--- config.mk ---
export PLATFORM = asap7
export DESIGN_NAME = control_multi_hs
export DESIGN_NICKNAME = d
export VERILOG_FILES = /design/src/rtl/control_multi_hs.sv
export SDC_FILE = /design/constraint.sdc
export NUM_CORES = 1
export LEC_CHECK = 0
export BUFFER_PORTS_ARGS = -buffer_cell BUFx3_ASAP7_75t_R
export CAP_MARGIN = 25
export CORE_MARGIN = 1
export CORE_UTILIZATION = 55
export CORNER = WC
export CTS_CLUSTER_DIAMETER = 40
export DETAILED_ROUTE_END_ITERATION = 10
export PLACE_DENSITY = 0.78
export SYNTH_ARGS = -nofsm -noshare
export SYNTH_HDL_FRONTEND = slang
export SYNTH_SLANG_ARGS = --single-unit
--- constraint.sdc ---
# times in ps, capacitances in fF
create_clock -name clk -period 510 [get_ports clk]
set_clock_uncertainty 10 [all_clocks]
set_input_delay 25.5 -clock clk [delete_from_list [all_inputs] [get_ports clk]]
set_output_delay 25.5 -clock clk [all_outputs]
set_load 2 [all_outputs]
--- src/rtl/control_multi_hs.sv ---
// Multicycle MIPS control FSM with mem_ready wait states, memory timeout and sticky fault halt.
// Optional CTL_STATS_EN macro adds a 32-bit retired-instruction counter output.
module control_multi_hs #(
  parameter int unsigned WAIT_LIMIT = 15
) (
  input  logic       clk,
  input  logic       reset,
  input  logic [5:0] opcode,
  input  logic       mem_ready,
  output logic       PCWrite,
  output logic       PCWriteCond,
  output logic       PCWriteCondNE,
  output logic       IorD,
  output logic       MemRead,
  output logic       MemWrite,
  output logic       IRWrite,
  output logic       MemtoReg,
  output logic       RegWrite,
  output logic       RegDst,
  output logic       ALUSrcA,
  output logic [1:0] ALUSrcB,
  output logic [1:0] ALUOp,
  output logic [1:0] PCSource,
  output logic       halted,
  output logic [1:0] fault_code,
  output logic [3:0] state
`ifdef CTL_STATS_EN
  ,
  output logic [31:0] retired
`endif
);

  typedef enum logic [3:0] {
    StIdle   = 4'd0,
    StFetch  = 4'd1,
    StDecode = 4'd2,
    StMemAdr = 4'd3,
    StMemRd  = 4'd4,
    StMemWb  = 4'd5,
    StMemWr  = 4'd6,
    StRex    = 4'd7,
    StRwb    = 4'd8,
    StBeq    = 4'd9,
    StBne    = 4'd10,
    StJmp    = 4'd11,
    StAex    = 4'd12,
    StAwb    = 4'd13,
    StHalt   = 4'd14
  } state_e;

  typedef struct packed {
    logic       pcwrite;
    logic       pcwritecond;
    logic       pcwritecondne;
    logic       iord;
    logic       memread;
    logic       memwrite;
    logic       memtoreg;
    logic       regwrite;
    logic       regdst;
    logic       alusrca;
    logic [1:0] alusrcb;
    logic [1:0] aluop;
    logic [1:0] pcsource;
  } ctl_t;

  localparam int unsigned CntW = (WAIT_LIMIT > 1) ? $clog2(WAIT_LIMIT + 1) : 1;
  localparam logic [CntW-1:0] Limit = CntW'(WAIT_LIMIT);

  state_e          r_state, w_nxt;
  ctl_t            r_ctl, w_ctl;
  logic [CntW-1:0] r_cnt, w_cnt_nxt;
  logic [1:0]      r_fault, w_fault_nxt;
  logic            r_halted, r_op_sw;
  logic            w_wait_state, w_timeout, w_fetch_go;

  assign w_wait_state = (r_state == StFetch) || (r_state == StMemRd) || (r_state == StMemWr);
  assign w_timeout    = (WAIT_LIMIT != 0) && w_wait_state && !mem_ready &&
                        ((r_cnt + 1'b1) == Limit);
  assign w_cnt_nxt    = (w_wait_state && !mem_ready && !w_timeout) ? r_cnt + 1'b1 : '0;
  assign w_fetch_go   = (r_state == StFetch) && mem_ready;

  always_comb begin
    w_nxt       = r_state;
    w_fault_nxt = r_fault;
    unique case (r_state)
      StIdle:   w_nxt = StFetch;
      StFetch:  if (mem_ready) w_nxt = StDecode; else if (w_timeout) w_nxt = StHalt;
      StDecode: begin
        unique case (opcode)
          6'b000000:            w_nxt = StRex;
          6'b100011, 6'b101011: w_nxt = StMemAdr;
          6'b000100:            w_nxt = StBeq;
          6'b000101:            w_nxt = StBne;
          6'b000010:            w_nxt = StJmp;
          6'b001000:            w_nxt = StAex;
          default: begin
            w_nxt       = StHalt;
            w_fault_nxt = 2'b01;
          end
        endcase
      end
      StMemAdr: w_nxt = r_op_sw ? StMemWr : StMemRd;
      StMemRd:  if (mem_ready) w_nxt = StMemWb; else if (w_timeout) w_nxt = StHalt;
      StMemWr:  if (mem_ready) w_nxt = StFetch; else if (w_timeout) w_nxt = StHalt;
      StRex:    w_nxt = StRwb;
      StAex:    w_nxt = StAwb;
      StMemWb, StRwb, StAwb, StBeq, StBne, StJmp: w_nxt = StFetch;
      default:  w_nxt = StHalt;
    endcase
    if (w_timeout) w_fault_nxt = 2'b10;
  end

  // Controls are decoded from the next state so they are registered alongside it.
  always_comb begin
    w_ctl = '0;
    unique case (w_nxt)
      StFetch: begin
        w_ctl.memread = 1'b1;
        w_ctl.alusrcb = 2'b01;
      end
      StDecode: w_ctl.alusrcb = 2'b11;
      StMemAdr, StAex: begin
        w_ctl.alusrca = 1'b1;
        w_ctl.alusrcb = 2'b10;
      end
      StMemRd: begin
        w_ctl.iord    = 1'b1;
        w_ctl.memread = 1'b1;
      end
      StMemWb: begin
        w_ctl.memtoreg = 1'b1;
        w_ctl.regwrite = 1'b1;
      end
      StMemWr: begin
        w_ctl.iord     = 1'b1;
        w_ctl.memwrite = 1'b1;
      end
      StRex: begin
        w_ctl.alusrca = 1'b1;
        w_ctl.aluop   = 2'b10;
      end
      StRwb: begin
        w_ctl.regdst   = 1'b1;
        w_ctl.regwrite = 1'b1;
      end
      StAwb: w_ctl.regwrite = 1'b1;
      StBeq, StBne: begin
        w_ctl.alusrca       = 1'b1;
        w_ctl.aluop         = 2'b01;
        w_ctl.pcsource      = 2'b01;
        w_ctl.pcwritecond   = (w_nxt == StBeq);
        w_ctl.pcwritecondne = (w_nxt == StBne);
      end
      StJmp: begin
        w_ctl.pcwrite  = 1'b1;
        w_ctl.pcsource = 2'b10;
      end
      default: w_ctl = '0;
    endcase
  end

  always_ff @(posedge clk or negedge reset) begin
    if (!reset) begin
      r_state  <= StIdle;
      r_ctl    <= '0;
      r_cnt    <= '0;
      r_fault  <= 2'b00;
      r_halted <= 1'b0;
      r_op_sw  <= 1'b0;
    end else begin
      r_state  <= w_nxt;
      r_ctl    <= w_ctl;
      r_cnt    <= w_cnt_nxt;
      r_fault  <= w_fault_nxt;
      r_halted <= (w_nxt == StHalt);
      if (r_state == StDecode) r_op_sw <= (opcode == 6'b101011);
    end
  end

`ifdef CTL_STATS_EN
  logic [31:0] r_retired;

  // Any entry into FETCH except from IDLE (or FETCH itself) ends an instruction.
  always_ff @(posedge clk or negedge reset) begin
    if (!reset) begin
      r_retired <= '0;
    end else if (w_nxt == StFetch && r_state != StIdle && r_state != StFetch) begin
      r_retired <= r_retired + 32'd1;
    end
  end

  assign retired = r_retired;
`endif

  // IRWrite/PCWrite in FETCH follow mem_ready within the same cycle.
  assign PCWrite       = r_ctl.pcwrite | w_fetch_go;
  assign IRWrite       = w_fetch_go;
  assign PCWriteCond   = r_ctl.pcwritecond;
  assign PCWriteCondNE = r_ctl.pcwritecondne;
  assign IorD          = r_ctl.iord;
  assign MemRead       = r_ctl.memread;
  assign MemWrite      = r_ctl.memwrite;
  assign MemtoReg      = r_ctl.memtoreg;
  assign RegWrite      = r_ctl.regwrite;
  assign RegDst        = r_ctl.regdst;
  assign ALUSrcA       = r_ctl.alusrca;
  assign ALUSrcB       = r_ctl.alusrcb;
  assign ALUOp         = r_ctl.aluop;
  assign PCSource      = r_ctl.pcsource;
  assign halted        = r_halted;
  assign fault_code    = r_fault;
  assign state         = r_state;

endmodule

==> results of run 1 <==
cell type report:
type / instances / area (um^2) / area share [%]
clock buffer: 3 / 0.2187 / 0.7429
clock inverter: 1 / 0.07290 / 0.2476
inverter: 36 / 1.954 / 6.637
multi-input combinational: 88 / 10.21 / 34.67
sequential: 26 / 9.856 / 33.48
tap: 46 / 1.341 / 4.557
tie: 26 / 1.137 / 3.863
timing repair buffer: 56 / 4.651 / 15.80
layout by cell type, fill, tap and decap left out, types with 4 or more instances in the layout:
cell / count
AO21x1: 5
DFFASRHQNx1: 26
OAI21x1: 5
INVx1: 27
BUFx2: 24
TIEHIx1: 26
OA211x2: 5
OR3x1: 9
NOR2x1: 4
OA21x2: 5
OR4x1: 4
AND4x1: 6
AND3x1: 11
BUFx3: 34
registers in the layout, indices dropped and copies added, names as in the netlist, 2 cells and up:
register / flops
PCSource: 2
ALUSrcB: 2
fault_code: 2
r_cnt: 4
state: 4
metrics by stage:
stage | TNS [ps] | power, mW
floorplan | 0 | 0.1752
global placement | 0 | 0.2002
detailed placement | 0 | 0.2021
CTS | 0 | 0.2228
global route | -0.6771 | 0.2339
finish | 0 | 0.2256
routing by layer:
layer	global-route usage (%)	part of all wire, %	vias up
M3	17.74	53	119
M5	2.394	3.1	0
M4	2.701	11	19
M6	0	0	0
M2	16.99	32	910
M1	-	-	652
M7	0	0	-
critical path: stages (launching register included):
cell	delay, ps
DFFASRHQNx1	144
BUFx3	51
OR3x1	50
OA211x2	65
NAND2x2	24
NOR3x2	35
INVx5	26
AND2x4	32
AND3x2	40
how the worst max path moves through the flow:
stage	startpoint	end	slack [ps]	depth (start not counted)
floorplan	state[2]	PCSource[0]	17	8
global placement	state[2]	ALUOp[1]	22	8
detailed placement	state[2]	ALUOp[1]	18	8
CTS	state[2]	ALUOp[1]	6	8
global route	state[2]	ALUOp[1]	-0.7	8
finish	state[2]	ALUOp[1]	8	8
power breakdown:
| part | internal, mW | total [mW] | switching (mW) | leakage [nW] |
|---|---|---|---|---|
| clock network | 0.00551 | 0.0198 | 0.0142 | 3.89 |
| logic | 0.0682 | 0.147 | 0.0780 | 283 |
| registers | 0.0515 | 0.0593 | 0.00769 | 52.0 |
logic make-up (layout without fill, tap and decap cells):
kind of cell | after synthesis | after routing
AND/OR/NAND/NOR | 56 | 56
buffers and inverters | 42 | 96
AO/OA/AOI/OAI | 28 | 28
flip-flops | 26 | 26
XOR/XNOR | 4 | 4
other | 1 | 26
repair_timing:
action | CTS | global route
hold endpoints to repair | 30 | 0
gates resized for setup | 0 | 1
hold buffers | 8 | 0
setup buffers | 0 | 4
endpoints found under the setup margin | 0 | 1
==> results_dict.tcl, run 1 <==
set metrics [dict create \
    status "complete, but fails checks" \
    violations "hold timing" \
    start_kind "flip-flop" \
    maxSlewHeadroom_pct 45.59 \
    dp_slack_ps 17.83 \
    worstPathMaxFanout 7 \
    io_pins 33 \
    chipHeight_um 8.449 \
    die_area_um2 71.39 \
    diodes 0 \
    synth.distinct_cells 43 \
    yosys_warnings 1 \
    drive_gt1_share_pct 42.80 \
    worstMarginPinSlew_ps 174.1 \
    synth_common_cells "INVx1 (27), DFFASRHQNx1 (26), AND3x1 (11)" \
    finalCritPeriodShare_pct 98.48 \
    fin_nets 246 \
    finalInstanceArea_um2 29.44 \
    clk_pin_slew_worst_paths_ps 67 \
    cts_tree "done" \
    wl_m3_um 238 \
    maxSlewViolCount 0 \
    synth_fa_ha_area_share_pct 0 \
    ys_seq_area_share_pct 43.08 \
    layout.cells.non_filler 282 \
    grt_max_degree 27 \
    hold_viol 3 \
    routedWlPerCell_um 1.596 \
    r2r-end "ALUOp[1]" \
    core_area_um2 39.57 \
    layout_setup_ws_ps 7.730 \
    wl_m2_um 145 \
    period_needed_ps 502.3 \
    place_inst 266 \
    clock.fmax_ghz 1.991 \
    fillers 206 \
    cts_buffers 3 \
    syn2layout_area_growth_pct 28.68 \
    synth_most_common_cell "INVx1" \
    whs_ps -1.228 \
    r2r_start "state[2]" \
    clock-sinks 26 \
    powerDensity_nw_per_um2 7663 \
    dieWidth_um 8.449 \
    ys_top_cells_by_area "DFFASRHQNx1 (43%), INVx1 (5.2%), AND3x1 (4.2%)" \
    clk_latency_ps 76 \
    synth_area_um2 22.88 \
    grt_pass1_vias 1630 \
    portBuffers 32 \
    vias 1700 \
    crit_type "reg -> reg" \
    cts_htree_levels 1 \
    post_dp_cell_area_um2 28.26 \
    grtUsageTotal_pct 8.179 \
    rrSetupSlack_ps 8 \
    ant_nets 0 \
    drt_iter0_drc 33 \
    synth_compound_area_share_pct 15.11 \
    synth_comb_area_leader "simple AND/OR/NAND/NOR gates" \
    rows 23 \
    grt_first_pass_wirelength_um 726 \
    setup_viol 0 \
    gp_congestion 0.5296 \
    post-dp-hpwl_um 346.2 \
    drt_wl_total_um 450 \
    maxCapViolations 0 \
    drcViolationCount 0 \
    utilization_pct 74.39 \
    yosys.area.top_type "DFFASRHQNx1" \
    synth_ff_type "DFFASRHQNx1" \
    cp-end-kind "flip-flop" \
    worstRegToRegCells 8 \
    avgViaCountPerCell 6.028 \
    initial_core_util_pct 57.81 \
    synthXorXnorAreaFrac_pct 2.868 \
    m4_length_um 51 \
    synthSimpleGateAreaFrac_pct 26.64 \
    avgSynthCellArea_um2 0.1457 \
    hp-class "in -> async" \
    critical_path_arrival_ps 544 \
    synthArstFlopShare_pct 100.0 \
    synth.top_cell.area_share_pct 43.08 \
    vdd_drop_max_mv 3.524 \
    grt_overflow 0 \
    clockBufferDepth 2 \
    synthCells 157 \
    leakagePower_nw 338.5 \
    cts_root_buf "BUFx2" \
    drt_first_pass_iters 3 \
    crit_required_ps 551 \
    ys_seq_elements 26 \
]
Power figures use the tool's default switching activity.
==> inputs of run 2 (changes only) <==
--- a/config.mk
+++ b/config.mk
@@ -7,12 +7,14 @@
 export LEC_CHECK = 0
 export BUFFER_PORTS_ARGS = -buffer_cell BUFx3_ASAP7_75t_R
 export CAP_MARGIN = 25
+export CELL_PAD_IN_SITES_DETAIL_PLACEMENT = 1
+export CELL_PAD_IN_SITES_GLOBAL_PLACEMENT = 2
 export CORE_MARGIN = 1
-export CORE_UTILIZATION = 55
+export CORE_UTILIZATION = 37
 export CORNER = WC
 export CTS_CLUSTER_DIAMETER = 40
 export DETAILED_ROUTE_END_ITERATION = 10
-export PLACE_DENSITY = 0.78
+export PLACE_DENSITY = 0.79
 export SYNTH_ARGS = -nofsm -noshare
 export SYNTH_HDL_FRONTEND = slang
 export SYNTH_SLANG_ARGS = --single-unit
==> run 2 against run 1 <==
The flow now finishes without violations. Clock power up 4%. Global-route usage down 1.9 points. Sequential power down 2%. Final cell count up 3.5%. Count of clock-buffer cells in the layout unchanged. Design area up 1.9%.
==> results_dict.tcl, run 2 (same netlist as run 1, synthesis figures left out) <==
set metrics [dict create \
    clk_latency_ps 78 \
    drt_iter0_drc 25 \
    syn2layout_area_growth_pct 31.17 \
    slowest_stage "DFFASRHQNx1" \
    dieWidth_um 9.863 \
    maxSlewHeadroom_pct 41.31 \
    finalCritPeriodShare_pct 97.41 \
    setup_viol 0 \
    clock-sinks 26 \
    multi_input_area_um2 10.21 \
    diodes 0 \
    rows 28 \
    cp_slowest_stage_delay_ps 134 \
    wl_m3_um 252 \
    chipHeight_um 9.863 \
    power.share.switching_pct 43.86 \
    ant_nets 0 \
    powerDensity_nw_per_um2 7698 \
    avgViaCountPerCell 5.712 \
    cts_root_buf "BUFx2" \
    cp-end-kind "flip-flop" \
    drive_gt1_share_pct 42.80 \
    final_common_cell "BUFx3" \
    wl_m2_um 184 \
    clock_power_share_pct 8.9 \
    p_sw_mw 0.1013 \
    p_seq_share_pct 25.1 \
    crit_type "reg -> reg" \
    period_needed_ps 496.8 \
    grtUsageTotal_pct 6.241 \
    maxCapViolations 0 \
    whs_ps 5.896 \
    status "complete, no violations" \
    grt_first_pass_wirelength_um 791 \
    clockBufferDepth 2 \
    vdd_drop_max_mv 1.699 \
    grt_max_degree 27 \
    io_pins 33 \
    grt_overflow 0 \
    vias 1668 \
    hold_viol 0 \
    core_area_um2 59.19 \
    drt_first_pass_iters 2 \
    worstPathMaxFanout 5 \
    hp-class "in -> reg" \
    m4_length_um 21 \
    clk_pin_slew_worst_paths_ps 73 \
    crit_top_cell "OAI21x1" \
    layout_setup_ws_ps 13.21 \
    portBuffers 32 \
    comb_power_share_pct 66.1 \
    cts_resized 0 \
    maxSlewViolCount 0 \
    critical_path_arrival_ps 536 \
    drt_wl_total_um 474 \
    die_area_um2 97.28 \
    gp_congestion 0.5155 \
    grt_pass1_vias 1708 \
    post-dp-hpwl_um 367.9 \
    setup_tns_ps 0 \
    layout.cells.non_filler 292 \
    initial_core_util_pct 38.65 \
    drcViolationCount 0 \
    path_cells "BUFx6f -> AND4x2 -> OAI21x1 -> OA211x2 -> BUFx2 -> OR3x1 -> OAI21x1" \
    fin_nets 246 \
    internal_power_mw 0.1293 \
    cts_tree "done" \
    crit_required_ps 550 \
    clock.fmax_ghz 2.013 \
    place_inst 274 \
    routedWlPerCell_um 1.623 \
    start_kind "flip-flop" \
    leakagePower_nw 347.1 \
    fillers 416 \
    regArea_um2 9.856 \
    cts_buffers 3 \
    cts_htree_levels 1 \
    mostFrequentLayoutCells "BUFx3 (33), INVx1 (27), DFFASRHQNx1 (26), TIEHIx1 (26), BUFx2 (21)" \
    worstMarginPinSlew_ps 187.8 \
    dp_slack_ps 13.70 \
]
==> run 2: cell count changes in the layout (fill, tap and decap cells not counted) <==
cell | before | now
BUFx3 | 34 | 33
BUFx6f | 1 | 5
BUFx2 | 24 | 21
==> run 2: final cells by class <==
class	count	area share, %
multi-input combinational	88	34.01
sequential	26	32.85
timing repair buffer	56	16.42
inverter	36	6.511
tap	56	5.442
tie	26	3.790
clock buffer	3	0.7289
clock inverter	1	0.2430
==> run 2: critical path, delay by kind of cell (launching register included) <==
family | cells | cell delay, ps
flops | 1 | 134
compound gates | 3 | 119
simple gates | 2 | 114
buf+inv | 2 | 90
==> run 2: path summary, 6_finish.rpt <==
path / slack, ps / depth (start not counted) / to / from
min in group asynchronous: 16 / 4 / r_op_sw / reset
max reg2reg: 13 / 7 / ALUSrcB[1] / state[3]
min reg2reg: 74 / 1 / fault_code[0] / fault_code[0]
max in group asynchronous: 416 / 4 / PCSource[1] / reset
max: 13 / 7 / ALUSrcB[1] / state[3]
min: 6 / 4 / MemtoReg / mem_ready
==> run 2: power groups by stage <==
stage / clock (mW) / combinational (mW) / sequential (mW)
3_3_place_gp: 0 / 0.143 / 0.0603
5_1_grt: 0.0220 / 0.159 / 0.0587
2_1_floorplan: 0 / 0.117 / 0.0586
3_5_place_dp: 0 / 0.144 / 0.0607
4_1_cts: 0.0208 / 0.147 / 0.0591
6_report: 0.0205 / 0.153 / 0.0579
==> run 2: what timing repair did <==
| action | 4_1_cts | 5_1_grt |
|---|---|---|
| setup endpoints to repair | 1 | 5 |
| setup buffers | 1 | 4 |
| endpoints found under the hold margin | 30 | 0 |
| hold buffers | 9 | 0 |
==> run 2: per-stage QoR <==
| step | instance area [um^2] | power, mW | utilization, % |
|---|---|---|---|
| final | 30.01 | 0.2310 | 50.69 |
| after global routing | 30.01 | 0.2402 | 50.69 |
| after CTS | 29.57 | 0.2269 | 49.95 |
| after detailed placement | 28.47 | 0.2044 | 48.10 |
| after global placement | 28.47 | 0.2029 | 48.10 |
| after floorplan | 23.97 | 0.1752 | - |
==> run 2: metal layers <==
| layer | vias up | GRT usage [%] | part of all wire [%] |
|---|---|---|---|
| M7 | - | 0 | 0 |
| M6 | 0 | 0 | 0 |
| M5 | 0 | 1.995 | 3.4 |
| M4 | 18 | 1.290 | 4.4 |
| M3 | 65 | 13.73 | 53 |
| M2 | 934 | 13.05 | 39 |
| M1 | 651 | - | - |
==> inputs of run 3 (changes only) <==
--- a/config.mk
+++ b/config.mk
@@ -14,7 +14,7 @@
 export CORNER = WC
 export CTS_CLUSTER_DIAMETER = 40
 export DETAILED_ROUTE_END_ITERATION = 10
-export PLACE_DENSITY = 0.79
+export PLACE_DENSITY_LB_ADDON = 0.1
 export SYNTH_ARGS = -nofsm -noshare
 export SYNTH_HDL_FRONTEND = slang
 export SYNTH_SLANG_ARGS = --single-unit
==> constraint.sdc (replaced) <==
# times in ps, capacitances in fF
create_clock -name clk -period 540 [get_ports clk]
set_clock_uncertainty 10 [all_clocks]
set_input_delay 27 -clock clk [delete_from_list [all_inputs] [get_ports clk]]
set_output_delay 27 -clock clk [all_outputs]
set_load 2 [all_outputs]
==> run 3 against run 2 <==
Die area is the same. Non-clock buffer count shrank 10. Combinational power shrank 16%. Highest routed layer unchanged. Count of clock-buffer cells in the layout grew 1. Critical path type unchanged. Power shrank 8.7%.
==> results_dict.tcl, run 3 (same netlist as run 1, synthesis figures left out) <==
set metrics [dict create \
    vias 1608 \
    clk_latency_ps 75 \
    status "complete, no violations" \
    cts_root_buf "BUFx2" \
    ant_nets 0 \
    multi_input_area_um2 10.21 \
    clock.fmax_ghz 1.900 \
    grt_overflow 0 \
    start_kind "flip-flop" \
    worstMarginPinSlew_ps 174.8 \
    cts_tree "done" \
    drt_first_pass_iters 3 \
    maxSlewViolCount 0 \
    grtUsageTotal_pct 5.881 \
    routedWlPerCell_um 1.599 \
    drcViolationCount 0 \
    rsz0062_at_grt "no" \
    regArea_um2 9.856 \
    post-dp-hpwl_um 357.9 \
    cts_htree_levels 1 \
    wl_m2_um 168 \
    leakagePower_nw 322.2 \
    maxSlewHeadroom_pct 45.37 \
    highest_layer "M5" \
    final_common_cell "BUFx3" \
    clk_pin_slew_worst_paths_ps 69 \
    clockBufferDepth 2 \
    critical_path_arrival_ps 567 \
    setup_tns_ps 0 \
    clock-sinks 26 \
    chipHeight_um 9.863 \
    portBuffers 32 \
    post_dp_cell_area_um2 28.10 \
    dieWidth_um 9.863 \
    gp_congestion 0.5269 \
    hold_viol 0 \
    cp-end-kind "flip-flop" \
    initial_core_util_pct 38.65 \
    grt_pass1_vias 1570 \
    rows 28 \
    core_area_um2 59.19 \
    cts_resized 0 \
    grt_first_pass_wirelength_um 748 \
    powerDensity_nw_per_um2 7270 \
    r2r_start "state[0]" \
    drive_gt1_share_pct 40.27 \
    cts_buffers 3 \
    path_buf_inv 2 \
    crit_required_ps 581 \
    vdd_drop_max_mv 1.783 \
    drt_wl_total_um 451 \
    slowest_stage "DFFASRHQNx1" \
    mostFrequentLayoutCells "BUFx3 (32), INVx1 (27), DFFASRHQNx1 (26), TIEHIx1 (26), BUFx2 (17)" \
    io_pins 33 \
    worstSetupStartpoint "state[0]" \
    crit_type "reg -> reg" \
    avgViaCountPerCell 5.702 \
    syn2layout_area_growth_pct 26.77 \
    worstPathMaxFanout 7 \
    finalInstanceArea_um2 29.00 \
    setup_viol 0 \
    grt_max_degree 27 \
    diodes 0 \
    crit_family "simple AND/OR/NAND/NOR gates" \
    wl_m3_um 231 \
    fin_nets 236 \
    maxCapViolations 0 \
    period_needed_ps 526.4 \
    cp_slowest_stage_delay_ps 153 \
    finalCritPeriodShare_pct 97.48 \
    hp-class "in -> reg" \
    drt_iter0_drc 14 \
    path_cells "BUFx2 -> OR4x1 -> OA211x2 -> NAND2x2 -> NOR3x2 -> INVx5 -> AND3x4 -> AND2x4" \
    holdCritStartpoint "opcode[4]" \
    die_area_um2 97.28 \
    fillers 411 \
    m4_length_um 38 \
]
## run 3: cell types whose count changed in the layout (fill, tap and decap cells not counted)
cell    previous run  this run
BUFx3             33        32
INVx3              2         1
BUFx6f             5         0
BUFx8              0         1
BUFx2             21        17
## run 3: timing repair
item / CTS / global route
setup buffers: 0 / 0
hold endpoints to repair: 29 / 0
hold buffers: 7 / 0
## run 3: worst min-delay path, delay by kind of cell
family	cells	cell delay, ps
buf+inv	2	44
compound gates	3	50
## run 3: through the flow
| step | instances | setup slack (ps) | hold slack, ps | power, mW | util (%) |
|---|---|---|---|---|---|
| after global routing | 282 | 0.5916 | 3.721 | 0.2202 | 48.99 |
| after floorplan | 182 | 46.52 | -11.25 | 0.1655 | - |
| after global placement | 271 | 31.40 | 37.89 | 0.1879 | 47.46 |
| after detailed placement | 271 | 26.12 | 39.71 | 0.1892 | 47.46 |
| after CTS | 282 | 16.74 | 1.242 | 0.2125 | 48.99 |
| final | 282 | 13.59 | 1.336 | 0.2108 | 48.99 |
## run 3: per-layer routing
metal  GRT usage [%]  vias up
M7                 0        -
M6                 0        0
M5             1.778        0
M4             1.831       13
M3             12.43       62
M2             12.43      901
M1                 -      632
## run 3: path summary, 6_finish.rpt
path	slack, ps	cells after the start	to
setup / recovery	14	8	MemWrite
hold / removal	1	5	fault_code[0]
setup reg to reg	14	8	MemWrite
hold reg to reg	74	1	fault_code[0]
max in group asynchronous	468	3	IorD
min in group asynchronous	5	3	r_cnt[0]
## run 3: cell type report
cell class                 count  share of cell area, %
clock buffer                   4                  1.357
inverter                      36                  6.737
multi-input combinational     88                  35.19
sequential                    26                  33.99
tap                           56                  5.631
tie                           26                  3.922
timing repair buffer          46                  13.17
## run 3: power breakdown
part	leakage (nW)	total (mW)	internal [mW]	switching, mW
logic	264	0.128	0.0604	0.0672
registers	52.0	0.0602	0.0487	0.0115
clock network	6.13	0.0227	0.00939	0.0133
total	322	0.211	0.119	0.0920
